$ cat src/rtl/arb_rr_2to1_if.sv
// Handshake bundle for the 2:1 round-robin arbiter: two valid/ready sources
// and one registered valid/ready output with its source select.
interface arb_rr_2to1_if #(
  parameter int WIDTH = 4
);
  logic             a_valid;
  logic [WIDTH-1:0] a_data;
  logic             a_ready;
  logic             b_valid;
  logic [WIDTH-1:0] b_data;
  logic             b_ready;
  logic             out_valid;
  logic [WIDTH-1:0] out_data;
  logic             out_sel;
  logic             out_ready;

  // The master side drives the sources and the downstream ready.
  modport master (
    output a_valid, a_data, b_valid, b_data, out_ready,
    input  a_ready, b_ready, out_valid, out_data, out_sel
  );

  modport slave (
    input  a_valid, a_data, b_valid, b_data, out_ready,
    output a_ready, b_ready, out_valid, out_data, out_sel
  );
endinterface

$ cat src/rtl/arb_rr_2to1.sv
// Two-input round-robin stream arbiter with a registered output stage.
// The winner's data and id are captured in one cycle; fairness follows the last accepted source.
module arb_rr_2to1 #(
  parameter int WIDTH = 4
) (
  input logic          clk,
  input logic          rst,
  arb_rr_2to1_if.slave bus
);
  typedef enum logic {
    SRC_A = 1'b0,
    SRC_B = 1'b1
  } src_t;

  src_t             last;
  src_t             out_sel_q;
  logic             out_valid_q;
  logic [WIDTH-1:0] out_data_q;

  logic             load;
  logic             grant_valid;
  src_t             grant_id;

  assign load = !out_valid_q || bus.out_ready;

  // On a tie the source that did not win last time goes first.
  always_comb begin
    grant_valid = 1'b0;
    grant_id    = SRC_A;
    if (load) begin
      case ({bus.a_valid, bus.b_valid})
        2'b10: begin
          grant_valid = 1'b1;
          grant_id    = SRC_A;
        end
        2'b01: begin
          grant_valid = 1'b1;
          grant_id    = SRC_B;
        end
        2'b11: begin
          grant_valid = 1'b1;
          grant_id    = (last == SRC_A) ? SRC_B : SRC_A;
        end
        default: begin
          grant_valid = 1'b0;
          grant_id    = SRC_A;
        end
      endcase
    end
  end

  assign bus.a_ready = !rst && grant_valid && (grant_id == SRC_A);
  assign bus.b_ready = !rst && grant_valid && (grant_id == SRC_B);

  // Reset starts with B as last winner so A takes the first tie.
  always_ff @(posedge clk) begin
    if (rst) begin
      out_valid_q <= 1'b0;
      out_data_q  <= '0;
      out_sel_q   <= SRC_A;
      last        <= SRC_B;
    end else if (load) begin
      if (grant_valid) begin
        out_valid_q <= 1'b1;
        out_data_q  <= (grant_id == SRC_A) ? bus.a_data : bus.b_data;
        out_sel_q   <= grant_id;
        last        <= grant_id;
      end else begin
        out_valid_q <= 1'b0;
      end
    end
  end

  assign bus.out_valid = out_valid_q;
  assign bus.out_data  = out_data_q;
  assign bus.out_sel   = out_sel_q;
endmodule

$ cat src/flat_wrapper.sv
// flat-port wrapper written by rule: the top's interface ports become plain ports
module arb_rr_2to1_flat 
#(
  parameter int WIDTH = 4
)
  (clk, rst, bus_a_valid, bus_a_data, bus_b_valid, bus_b_data, bus_out_ready, bus_a_ready, bus_b_ready, bus_out_valid, bus_out_data, bus_out_sel);
  arb_rr_2to1_if #(.WIDTH(WIDTH)) bus_i ();
  input logic clk;
  input logic rst;
  input wire logic [$bits(bus_i.a_valid)-1:0] bus_a_valid;
  input wire logic [$bits(bus_i.a_data)-1:0] bus_a_data;
  input wire logic [$bits(bus_i.b_valid)-1:0] bus_b_valid;
  input wire logic [$bits(bus_i.b_data)-1:0] bus_b_data;
  input wire logic [$bits(bus_i.out_ready)-1:0] bus_out_ready;
  output wire logic [$bits(bus_i.a_ready)-1:0] bus_a_ready;
  output wire logic [$bits(bus_i.b_ready)-1:0] bus_b_ready;
  output wire logic [$bits(bus_i.out_valid)-1:0] bus_out_valid;
  output wire logic [$bits(bus_i.out_data)-1:0] bus_out_data;
  output wire logic [$bits(bus_i.out_sel)-1:0] bus_out_sel;
  assign bus_i.a_valid = bus_a_valid;
  assign bus_i.a_data = bus_a_data;
  assign bus_i.b_valid = bus_b_valid;
  assign bus_i.b_data = bus_b_data;
  assign bus_i.out_ready = bus_out_ready;
  assign bus_a_ready = bus_i.a_ready;
  assign bus_b_ready = bus_i.b_ready;
  assign bus_out_valid = bus_i.out_valid;
  assign bus_out_data = bus_i.out_data;
  assign bus_out_sel = bus_i.out_sel;
  arb_rr_2to1 #(.WIDTH(WIDTH)) u_core (.clk(clk), .rst(rst), .bus(bus_i));
endmodule
$ cat config.mk
export PLATFORM = asap7
export DESIGN_NAME = arb_rr_2to1_flat
export DESIGN_NICKNAME = d
export VERILOG_FILES = /design/src/rtl/arb_rr_2to1_if.sv /design/src/rtl/arb_rr_2to1.sv /design/src/flat_wrapper.sv
export SDC_FILE = /design/constraint.sdc
export NUM_CORES = 1
export LEC_CHECK = 0
export BUFFER_PORTS_ARGS = -buffer_cell BUFx2_ASAP7_75t_R
export CORE_AREA = 0.8 0.8 4.9 5.1
export CORNER = BC
export DETAILED_ROUTE_END_ITERATION = 10
export DIE_AREA = 0 0 5.7 5.9
export PLACE_DENSITY_LB_ADDON = 0.25
export SKIP_LAST_GASP = 1
export SLEW_MARGIN = 5
export SYNTH_ARGS = -nofsm -noshare
export SYNTH_HDL_FRONTEND = slang
export SYNTH_SLANG_ARGS = --single-unit
export TNS_END_PERCENT = 100
$ cat constraint.sdc
# times in ps, capacitances in fF
create_clock -name clk -period 405 [get_ports clk]
set_clock_uncertainty 10 [all_clocks]
set_input_delay 0 -clock clk [delete_from_list [all_inputs] [get_ports clk]]
set_output_delay 0 -clock clk [all_outputs]
set_load 5 [all_outputs]
Yosys cells after proc, flatten, opt, wreduce, memory -nomap -nowiden
Index checks and enable logic that the tools add are counted.
Word-level totals
  bits in registers: 7
  input bits: 13
  output and inout bits: 8
  logic and storage cells: 23
Operators by class
  equality and inequality tests: 3
  mux-type cells: 7
  bitwise gates (word level): 1
  reduce and logical (&&, ||, !) cells: 8
Operator list (count)
  2-to-1 mux 1 bit: 5
  equality test 2 bit, second input constant: 2
  2-to-1 mux 4 bit: 1
  logical AND 1 bit: 3
  OR reduction 3 bit: 1
  equality test 2 x 1 -> 1 bit, second input constant: 1
  logical NOT 1 bit: 2
  one-hot mux 1 bit (2 select lines): 1
  AND reduction 2 bit: 1
  logical OR 1 bit: 1
  inverter 1 bit: 1

Logic depth before layout (Yosys ltp)
Gate-level depths: netlist (run 1).
  word-level depth: 6
  mapped depth: 5
  mapped depth without buffers: 4

Worst setup path after synthesis (run 1)
Ideal clock, no wire load.
  path type: reg-to-reg
  start point: register u_core.out_valid_q, in the netlist u_core.bus.out_valid
  end point: register u_core.out_sel_q, in the netlist u_core.bus.out_sel
  library setup time: 7.5 ps
  arrival time: 154.4 ps
  required time: 387.5 ps
  slack: 233.1 ps
  cell stages (with the launch flop): 6
  buffers on the path: 1
  period minus slack after synthesis: 171.9 ps
  cell sequence: DFFHQNx1 -> OR2x2 -> OA211x2 -> OA211x2 -> BUFx6f -> AO21x2
Between the ends
  word-level cells in the longest chain between the ends: 4
  elaborated cells on any way between the ends: 5
  classes of those cells: mux (2); reduce/logical (3)
Ends and longest elaborated chain
  start, declared: RTL line arb_rr_2to1.sv:17  | logic out_valid_q;
  start signal, assigned: RTL line arb_rr_2to1.sv:58  | out_valid_q <= 1'b0;
  start signal, assigned: RTL line arb_rr_2to1.sv:64  | out_valid_q <= 1'b1;
  start signal, assigned: RTL line arb_rr_2to1.sv:69  | out_valid_q <= 1'b0;
  logical NOT 1 bit *: RTL line arb_rr_2to1.sv:24  | assign load = !out_valid_q || bus.out_ready;
  logical OR 1 bit *: RTL line arb_rr_2to1.sv:24
  2-to-1 mux 1 bit: RTL line arb_rr_2to1.sv:30  | if (load) begin
  AND reduction 2 bit (no line)
  end signal, assigned: RTL line arb_rr_2to1.sv:66  | out_sel_q <= grant_id;
  end, declared: RTL line arb_rr_2to1.sv:16  | src_t out_sel_q;
Mark *: on every way between the ends. The rest lies on a longest branch, timed or not.
A chain may end at the register's enable or synchronous reset.

Final worst setup path (run 1)
  start point: register u_core.out_valid_q, in the netlist u_core.bus.out_valid
  end point: output bus_b_ready
Between the ends
  word-level cells in the longest chain between the ends: 5
  elaborated cells on any way between the ends: 6
  classes of those cells: mux (2); reduce/logical (4)
Ends and longest elaborated chain
  logical NOT 1 bit *: RTL line arb_rr_2to1.sv:24
  logical OR 1 bit *: RTL line arb_rr_2to1.sv:24
  2-to-1 mux 1 bit: RTL line arb_rr_2to1.sv:30
  logical AND 1 bit: RTL line arb_rr_2to1.sv:53  | assign bus.b_ready = !rst && grant_valid && (grant_id == SRC_B);
  logical AND 1 bit *: RTL line arb_rr_2to1.sv:53
  end, declared: RTL line flat_wrapper.sv:16  | output wire logic [$bits(bus_i.b_ready)-1:0] bus_b_ready;
Marked as above.

==> impl_metrics.json, run 1 <==
{
  "r2r-end": "u_core.bus.out_data[3]",
  "syn-num-nets": 53,
  "synth.ff_latch_count": 7,
  "setup_viol_count_final": 0,
  "clkSlewWorstSetupHoldPaths_ps": 12,
  "start_util": 0.305,
  "clock-root-buffer": "BUFx2",
  "die_w_um": 5.70,
  "worst_slew_pin_slew_ps": 36.7,
  "antenna_left": 0,
  "drc_errors": 0,
  "critPathKind": "register to output port",
  "startpoint": "u_core.bus.out_valid",
  "whs_ps": 1.09,
  "num_rows": 15,
  "clk_latency_ps": 27,
  "pwr-share-clk": 0.305,
  "internal_power_mw": 0.0536,
  "place_inst": 89,
  "finalSetupTns_ps": 0,
  "rr_startpoint": "u_core.bus.out_valid",
  "yosysSeqAreaShare": 0.408,
  "coreArea_um2": 16.4,
  "drt_wl_total_um": 107,
  "drtPass1Iterations": 4,
  "path_cells": "OR2x2 -> OA211x2 -> OA211x2 -> BUFx2",
  "r2r_cells": 5,
  "wl_per_cell_um": 1.00,
  "cts-resized-gates": 0,
  "grt_pass1_vias": 544,
  "dp_hpwl_um": 81.4,
  "fin_area_um2": 8.50,
  "ir_worst_vdd_mv": 1.73,
  "p_sw_mw": 0.0220,
  "htree_levels": 1,
  "grt_first_pass_wirelength_um": 189,
  "worstSetupEndpointType": "output port",
  "synth_area_per_cell_um2": 0.125,
  "vias": 489,
  "timing.fmax_mhz": 5340,
  "clock_sinks": 7,
  "synth_cell_types": 14,
  "finalCriticalPeriod_ps": 187,
  "synthCells": 40,
  "grt_max_degree": 7,
  "required_ps": 395,
  "nets": 91,
  "yosysWarnings": 1,
  "clk_path_buf_depth": 2,
  "rsz0062_at_grt": "no",
  "cp_max_fo": 6,
  "cts_setup_buffers": 0,
  "synthToLayoutAreaGrowth_pct": 70.0,
  "p_leak_nw": 4.83,
  "place_area_um2": 7.19,
  "swShare": 0.291,
  "final_core_util": 0.518,
  "p_per_area_nw_per_um2": 8900,
  "place_congestion": 0.478,
  "cp-endpoint": "bus_b_ready",
  "diodes": 0,
  "synth_area_um2": 5.00,
  "cts_tree": "done",
  "cts-hold-fix-buffers": 14,
  "n_fill_cell": 110,
  "maxSlewHeadroom": 0.885,
  "drive_above_1_share": 0.675,
  "p_seq_frac": 0.400,
  "cp-start-kind": "register",
  "rrSetupSlack_ps": 244,
  "status": "completed",
  "cts_made_buffers": 3,
  "chipHeight_um": 5.90,
  "grt-ovfl-total": 0,
  "final-hold-violation-count": 0,
  "slew_violations": 0,
  "fin_crit_sh": 0.463,
  "drt_iter0_drc": 3,
  "port_buffers": 20,
  "maxCapViolCount": 0,
  "p_comb_frac": 0.295,
  "avgViaCountPerCell": 4.57,
  "crit_arrival_ps": 177,
  "min_path_type": "input pin to register",
  "die-area_um2": 33.6,
  "layoutNonFillerInstCount": 107,
  "num_io_pins": 21,
  "cpPeakStageDelay_ps": 42,
  "cp_common_cell": "OA211x2",
  "cp_slowest_cell": "DFFHQNx1",
  "grt_usage": 0.0444
}
metal layers:
layer | global-route usage | vias up | routed length [um]
M5 | 0.0368 | 0 | 11
M4 | 0.0296 | 15 | 7
M2 | 0.0714 | 234 | 38
M1 | - | 209 | -
M7 | 0 | - | 0
M3 | 0.0838 | 31 | 49
M6 | 0 | 0 | 0
power groups by stage:
stage	combinational, mW	sequential [mW]	clock, mW
5_1_grt	0.0234	0.0304	0.0246
4_1_cts	0.0224	0.0303	0.0233
3_5_place_dp	0.0188	0.0310	0
2_1_floorplan	0.0129	0.0308	0
6_report	0.0223	0.0302	0.0231
3_3_place_gp	0.0189	0.0309	0
Yosys cell counts:
cell | number | area [um^2]
INVx1 | 8 | 0.350
AO22x1 | 1 | 0.131
AO21x1 | 1 | 0.0875
OA21x2 | 1 | 0.102
DFFHQNx1 | 7 | 2.04
OR2x2 | 7 | 0.612
AND2x2 | 1 | 0.0875
NOR2x1 | 2 | 0.175
BUFx6f | 1 | 0.146
AO21x2 | 1 | 0.102
OAI21x1 | 1 | 0.117
OA211x2 | 4 | 0.467
AO32x1 | 3 | 0.350
AOI21x1 | 2 | 0.233
state kept, by name (all words and copies together) (netlist names):
signal                flops
u_core.last               1
u_core.bus.out_sel        1
u_core.bus.out_valid      1
u_core.bus.out_data       4
placed cells by master (no fill, tap or decap):
cell type and count:
OAI21x1 1, INVx1 8, DFFHQNx1 7, BUFx2 38, AO21x1 1, AND2x2 1
NOR2x1 2, OR2x2 7, OA21x2 1, AO22x1 1, AO21x2 1, AOI21x1 2
OA211x2 4, AO32x1 3
per-stage QoR:
| step | setup slack (ps) | total power, mW |
|---|---|---|
| CTS | 217 | 0.0760 |
| finish | 218 | 0.0757 |
| global route | 212 | 0.0784 |
| detailed placement | 244 | 0.0498 |
| floorplan | 233 | 0.0437 |
| global placement | 246 | 0.0498 |
worst max-delay path: cells and delay by family (launching register included):
| kind | cells | cell delay [ps] |
|---|---|---|
| DFF | 1 | 42 |
| buffers and inverters | 1 | 20 |
| AOI/OAI and AO/OA | 2 | 64 |
| and+or+nand+nor | 1 | 22 |
final cells by class:
class,count,area [um^2],share of cell area
sequential,7,2.04,0.240
tap,30,0.875,0.103
clock buffer,4,0.292,0.0343
inverter,8,0.350,0.0412
timing repair buffer,34,2.48,0.292
multi-input combinational,24,2.46,0.290
cell families after synthesis:
group / count (synthesis) / synth area share
flops: 7 / 0.408
compound gates: 14 / 0.318
simple gates: 10 / 0.175
buf+inv: 9 / 0.0991
how the worst min path moves through the flow:
stage	to	cells after the start	slack (ps)	startpoint
after floorplan	u_core.bus.out_valid	1	-15	rst
after CTS	u_core.bus.out_data[2]	4	0.8	bus_a_data[2]
final	u_core.bus.out_data[2]	4	1	bus_a_data[2]
after global routing	u_core.bus.out_data[2]	4	0.7	bus_a_data[2]
after global placement	u_core.bus.out_valid	2	-2	rst
after detailed placement	u_core.bus.out_valid	2	-2	rst
No activity file was read; power rests on OpenSTA's default activity.
==> run 2, diff against run 1 <==
==> constraint.sdc (replaced) <==
# times in ps, capacitances in fF
create_clock -name clk -period 195 [get_ports clk]
set_clock_uncertainty 10 [all_clocks]
set_input_delay 0 -clock clk [delete_from_list [all_inputs] [get_ports clk]]
set_output_delay 0 -clock clk [all_outputs]
set_load 5 [all_outputs]
==> impl_metrics.json, run 2 (synthesis results as in run 1) <==
{
  "clkSlewWorstSetupHoldPaths_ps": 12,
  "m3_usage": 0.0897,
  "cp_max_fo": 6,
  "m2_usage": 0.0758,
  "drc_errors": 0,
  "grt_busiest_layer": "M3",
  "synthToLayoutAreaGrowth_pct": 70.0,
  "cts_made_buffers": 3,
  "clock_sinks": 7,
  "p_comb_frac": 0.294,
  "post-place-ws_ps": 33.9,
  "worst_slack_ps": 7.98,
  "htree_levels": 1,
  "startpoint": "u_core.bus.out_valid",
  "num_io_pins": 21,
  "worst_slew_pin_slew_ps": 37.1,
  "num_rows": 15,
  "crit_arrival_ps": 177,
  "swShare": 0.294,
  "p_seq_frac": 0.398,
  "cp-start-kind": "register",
  "place_area_um2": 7.19,
  "grt_usage": 0.0444,
  "pwr-share-clk": 0.308,
  "drt_iter0_drc": 3,
  "critPathKind": "register to output port",
  "internal_power_mw": 0.111,
  "grt_max_degree": 7,
  "setup_viol_count_final": 0,
  "dp_hpwl_um": 82.6,
  "chipHeight_um": 5.90,
  "clk_path_buf_depth": 2,
  "p_per_area_nw_per_um2": 18600,
  "worstSetupEndpointType": "output port",
  "fin_crit_sh": 0.959,
  "die_w_um": 5.70,
  "diodes": 0,
  "grt-ovfl-total": 0,
  "finalCriticalPeriod_ps": 187,
  "p_sw_mw": 0.0465,
  "cp-endpoint": "bus_b_ready",
  "grt_pass1_vias": 546,
  "vias": 489,
  "place_congestion": 0.478,
  "r2r-end": "u_core.bus.out_data[3]",
  "antenna_left": 0,
  "required_ps": 185,
  "min_path_type": "input pin to register",
  "ir_worst_vdd_mv": 4.40,
  "drtPass1Iterations": 2,
  "largest_register_ffs": 4,
  "p_leak_nw": 4.83,
  "grt_first_pass_wirelength_um": 191,
  "most-common-layout-cells": "38 x BUFx2, 8 x INVx1, 7 x OR2x2, 7 x DFFHQNx1, 4 x OA211x2",
  "slew_violations": 0,
  "rrSetupSlack_ps": 35,
  "p_total_mw": 0.158,
  "final-hold-violation-count": 0,
  "whs_ps": 0.297,
  "final_common_cell": "BUFx2",
  "die-area_um2": 33.6,
  "port_buffers": 20,
  "drive_above_1_share": 0.675,
  "drt_wl_total_um": 107,
  "fin_area_um2": 8.50,
  "wl_per_cell_um": 1.00,
  "cts_setup_buffers": 0,
  "cts_tree": "done",
  "clock-root-buffer": "BUFx2",
  "rr_startpoint": "u_core.bus.out_valid",
  "maxSlewHeadroom": 0.884,
  "nets": 91,
  "avgViaCountPerCell": 4.57,
  "start_util": 0.305,
  "rsz0062_at_grt": "no",
  "r2r_cells": 5,
  "m4_usage": 0.0296,
  "status": "completed",
  "clk_latency_ps": 27,
  "maxCapViolCount": 0,
  "finalSetupTns_ps": 0,
  "timing.fmax_mhz": 5350,
  "coreArea_um2": 16.4
}
-- run 2: through the flow --
step	utilization	cells
3_3_place_gp	0.438	89
5_1_grt	0.518	107
6_report	0.518	107
4_1_cts	0.518	107
2_1_floorplan	-	40
3_5_place_dp	0.438	89
-- run 2: cell type report --
cell class / instances / area (um^2)
Multi-Input combinational cell: 24 / 2.46
Timing Repair Buffer: 34 / 2.48
Clock buffer: 4 / 0.292
Inverter: 8 / 0.350
Fill cell: 99 / 7.90
Sequential cell: 7 / 2.04
Tap cell: 30 / 0.875
-- run 2: what timing repair did --
item	in CTS	in global routing
hold buffers	14	0
resized for setup	0	0
endpoints found under the hold margin	6	0
-- run 2: worst min-delay path by stage --
stage          slack (ps)  cells after the start           from                endpoint
3_5_place_dp           -2                      2            rst    u_core.bus.out_valid
2_1_floorplan         -15                      1            rst    u_core.bus.out_valid
6_report              0.3                      4  bus_a_data[2]  u_core.bus.out_data[2]
3_3_place_gp           -1                      2            rst    u_core.bus.out_valid
5_1_grt               0.6                      4  bus_a_data[2]  u_core.bus.out_data[2]
4_1_cts               0.8                      4  bus_a_data[2]  u_core.bus.out_data[2]
-- run 2: metal layers --
metal	wire length, um	part of all wire
M2	39	0.36
M4	8	0.075
M5	8	0.075
M3	51	0.48
M7	0	0
M6	0	0
-- run 2: power by group through the flow --
stage / clock [mW] / sequential (mW) / combinational, mW
detailed placement: 0 / 0.0643 / 0.0391
CTS: 0.0483 / 0.0629 / 0.0466
global route: 0.0510 / 0.0631 / 0.0487
global placement: 0 / 0.0643 / 0.0392
floorplan: 0 / 0.0641 / 0.0268
finish: 0.0487 / 0.0628 / 0.0464
-- run 2: worst max-delay path, stage by stage, from the launching register on --
cell and delay, ps:
DFFHQNx1 42, OR2x2 22, OA211x2 33, OA211x2 31, BUFx2 20
==> run 3, diff against run 2 <==
--- a/config.mk
+++ b/config.mk
@@ -10,7 +10,9 @@
 export CORNER = BC
 export DETAILED_ROUTE_END_ITERATION = 10
 export DIE_AREA = 0 0 5.7 5.9
-export PLACE_DENSITY_LB_ADDON = 0.25
+export GPL_ROUTABILITY_DRIVEN = 0
+export PLACE_DENSITY = 0.58
+export SETUP_SLACK_MARGIN = 20.0
 export SKIP_LAST_GASP = 1
 export SLEW_MARGIN = 5
 export SYNTH_ARGS = -nofsm -noshare
==> impl_metrics.json, run 3 (synthesis results as in run 1) <==
{
  "crit_arrival_ps": 161,
  "p_leak_nw": 5.13,
  "min_from": "bus_a_data[2]",
  "nets": 94,
  "status": "completed",
  "num_rows": 15,
  "largest_register_ffs": 4,
  "cp_top_family": "compound AO/OA/AOI/OAI gates",
  "ir_worst_vdd_mv": 3.86,
  "wl_per_cell_um": 1.00,
  "finalSetupTns_ps": 0,
  "min_path_type": "input pin to register",
  "cp_max_fo": 3,
  "grt_max_degree": 7,
  "final_common_cell": "BUFx2",
  "holdPathEnd": "u_core.bus.out_data[2]",
  "path_cells": "OR2x2 -> OA211x2 -> OA211x2 -> BUFx4f",
  "worst_slew_pin_slew_ps": 35.6,
  "avgViaCountPerCell": 4.65,
  "drive_above_1_share": 0.688,
  "routedLengthm2_um": 43,
  "worstSetupEndpointType": "output port",
  "final-hold-violation-count": 0,
  "drtPass1Iterations": 1,
  "r2r-end": "u_core.bus.out_data[1]",
  "cts_made_buffers": 3,
  "n_fill_cell": 102,
  "m4WireLength_um": 10,
  "maxCapViolCount": 0,
  "maxSlewHeadroom": 0.889,
  "dr_wl_m3_um": 47,
  "die_w_um": 5.70,
  "die-area_um2": 33.6,
  "timing.fmax_mhz": 5850,
  "slew_violations": 0,
  "chipHeight_um": 5.90,
  "cp_common_cell": "OA211x2",
  "fin_crit_sh": 0.876,
  "htree_levels": 1,
  "num_io_pins": 21,
  "drt_iter0_drc": 0,
  "grt_usage": 0.0444,
  "regArea_um2": 2.04,
  "grt_pass1_vias": 504,
  "antenna_left": 0,
  "cpPeakStageDelay_ps": 38,
  "synthToLayoutAreaGrowth_pct": 76.1,
  "critPathKind": "register to output port",
  "vias": 511,
  "rsz0062_at_grt": "no",
  "hold_depth": 4,
  "startpoint": "u_core.bus.out_valid",
  "coreArea_um2": 16.4,
  "critPathBufInv": 1,
  "clk_latency_ps": 28,
  "p_per_area_nw_per_um2": 18200,
  "r2r_cells": 6,
  "cp-start-kind": "register",
  "cts_tree": "done",
  "drt_wl_total_um": 110,
  "grt_first_pass_wirelength_um": 186,
  "grt-ovfl-total": 0,
  "cp.depth": 4,
  "setup_viol_count_final": 0,
  "dp_hpwl_um": 83.3,
  "port_buffers": 20,
  "start_util": 0.305,
  "clock-root-buffer": "BUFx2",
  "most-common-layout-cells": "37 x BUFx2, 8 x INVx1, 7 x OR2x2, 7 x DFFHQNx1, 4 x OA211x2",
  "rrSetupSlack_ps": 29,
  "clk_path_buf_depth": 2,
  "clkSlewWorstSetupHoldPaths_ps": 12,
  "diodes": 0,
  "multiInputGateArea_um2": 2.46,
  "rr_startpoint": "u_core.bus.out_valid",
  "whs_ps": 0.658,
  "finalCriticalPeriod_ps": 171,
  "cp_slowest_cell": "DFFHQNx1",
  "clock_sinks": 7,
  "drc_errors": 0,
  "required_ps": 185
}
[run 3: cell types whose count changed in the layout (fill, tap and decap cells not counted), sizes merged]
cell	delta
BUF	+3
[run 3: final cells by class]
cell class / instances / area share
well taps: 30 / 0.0993
repair buffers: 37 / 0.316
flip-flops and latches: 7 / 0.232
inverters: 8 / 0.0397
clock buffers: 4 / 0.0331
multi-input cells: 24 / 0.280
[run 3: metal layers]
metal,track usage,part of all wire
M2,0.0885,0.39
M3,0.0769,0.43
M4,0.0246,0.091
M5,0.0302,0.073
M6,0,0
M7,0,0
[run 3: through the flow]
step	cell area [um^2]	util	instances	worst slack [ps]	total power [mW]
2_1_floorplan	5.00	-	40	23.1	0.0909
3_3_place_gp	7.19	0.438	89	35.2	0.103
3_5_place_dp	7.19	0.438	89	33.0	0.103
4_1_cts	8.69	0.530	109	22.3	0.160
5_1_grt	8.81	0.537	110	19.9	0.165
6_report	8.81	0.537	110	24.1	0.160
[run 3: how the worst max path moves through the flow]
stage	endpoint	slack [ps]
floorplan	u_core.bus.out_sel	23
global placement	u_core.bus.out_sel	35
detailed placement	u_core.bus.out_sel	33
CTS	bus_b_ready	22
global route	bus_b_ready	20
finish	bus_b_ready	24
[run 3: worst register-to-register path, stage by stage, from the launching register on]
cell	delay, ps
DFFHQNx1	38
OR2x2	20
BUFx3	14
OA211x2	29
OR2x2	17
AO32x1	22
BUFx2	14
[run 3: repair_timing]
item,CTS,global route
setup buffers,2,1
setup endpoints to repair,2,1
resized for setup,1,1
pin swaps,1,1
hold endpoints to repair,6,0
hold buffers,14,0
[run 3: report_power, final]
part | switching [mW] | internal [mW] | leakage, nW
registers | 0.00239 | 0.0601 | 1.10
logic | 0.0229 | 0.0264 | 3.86
clock network | 0.0212 | 0.0270 | 0.174
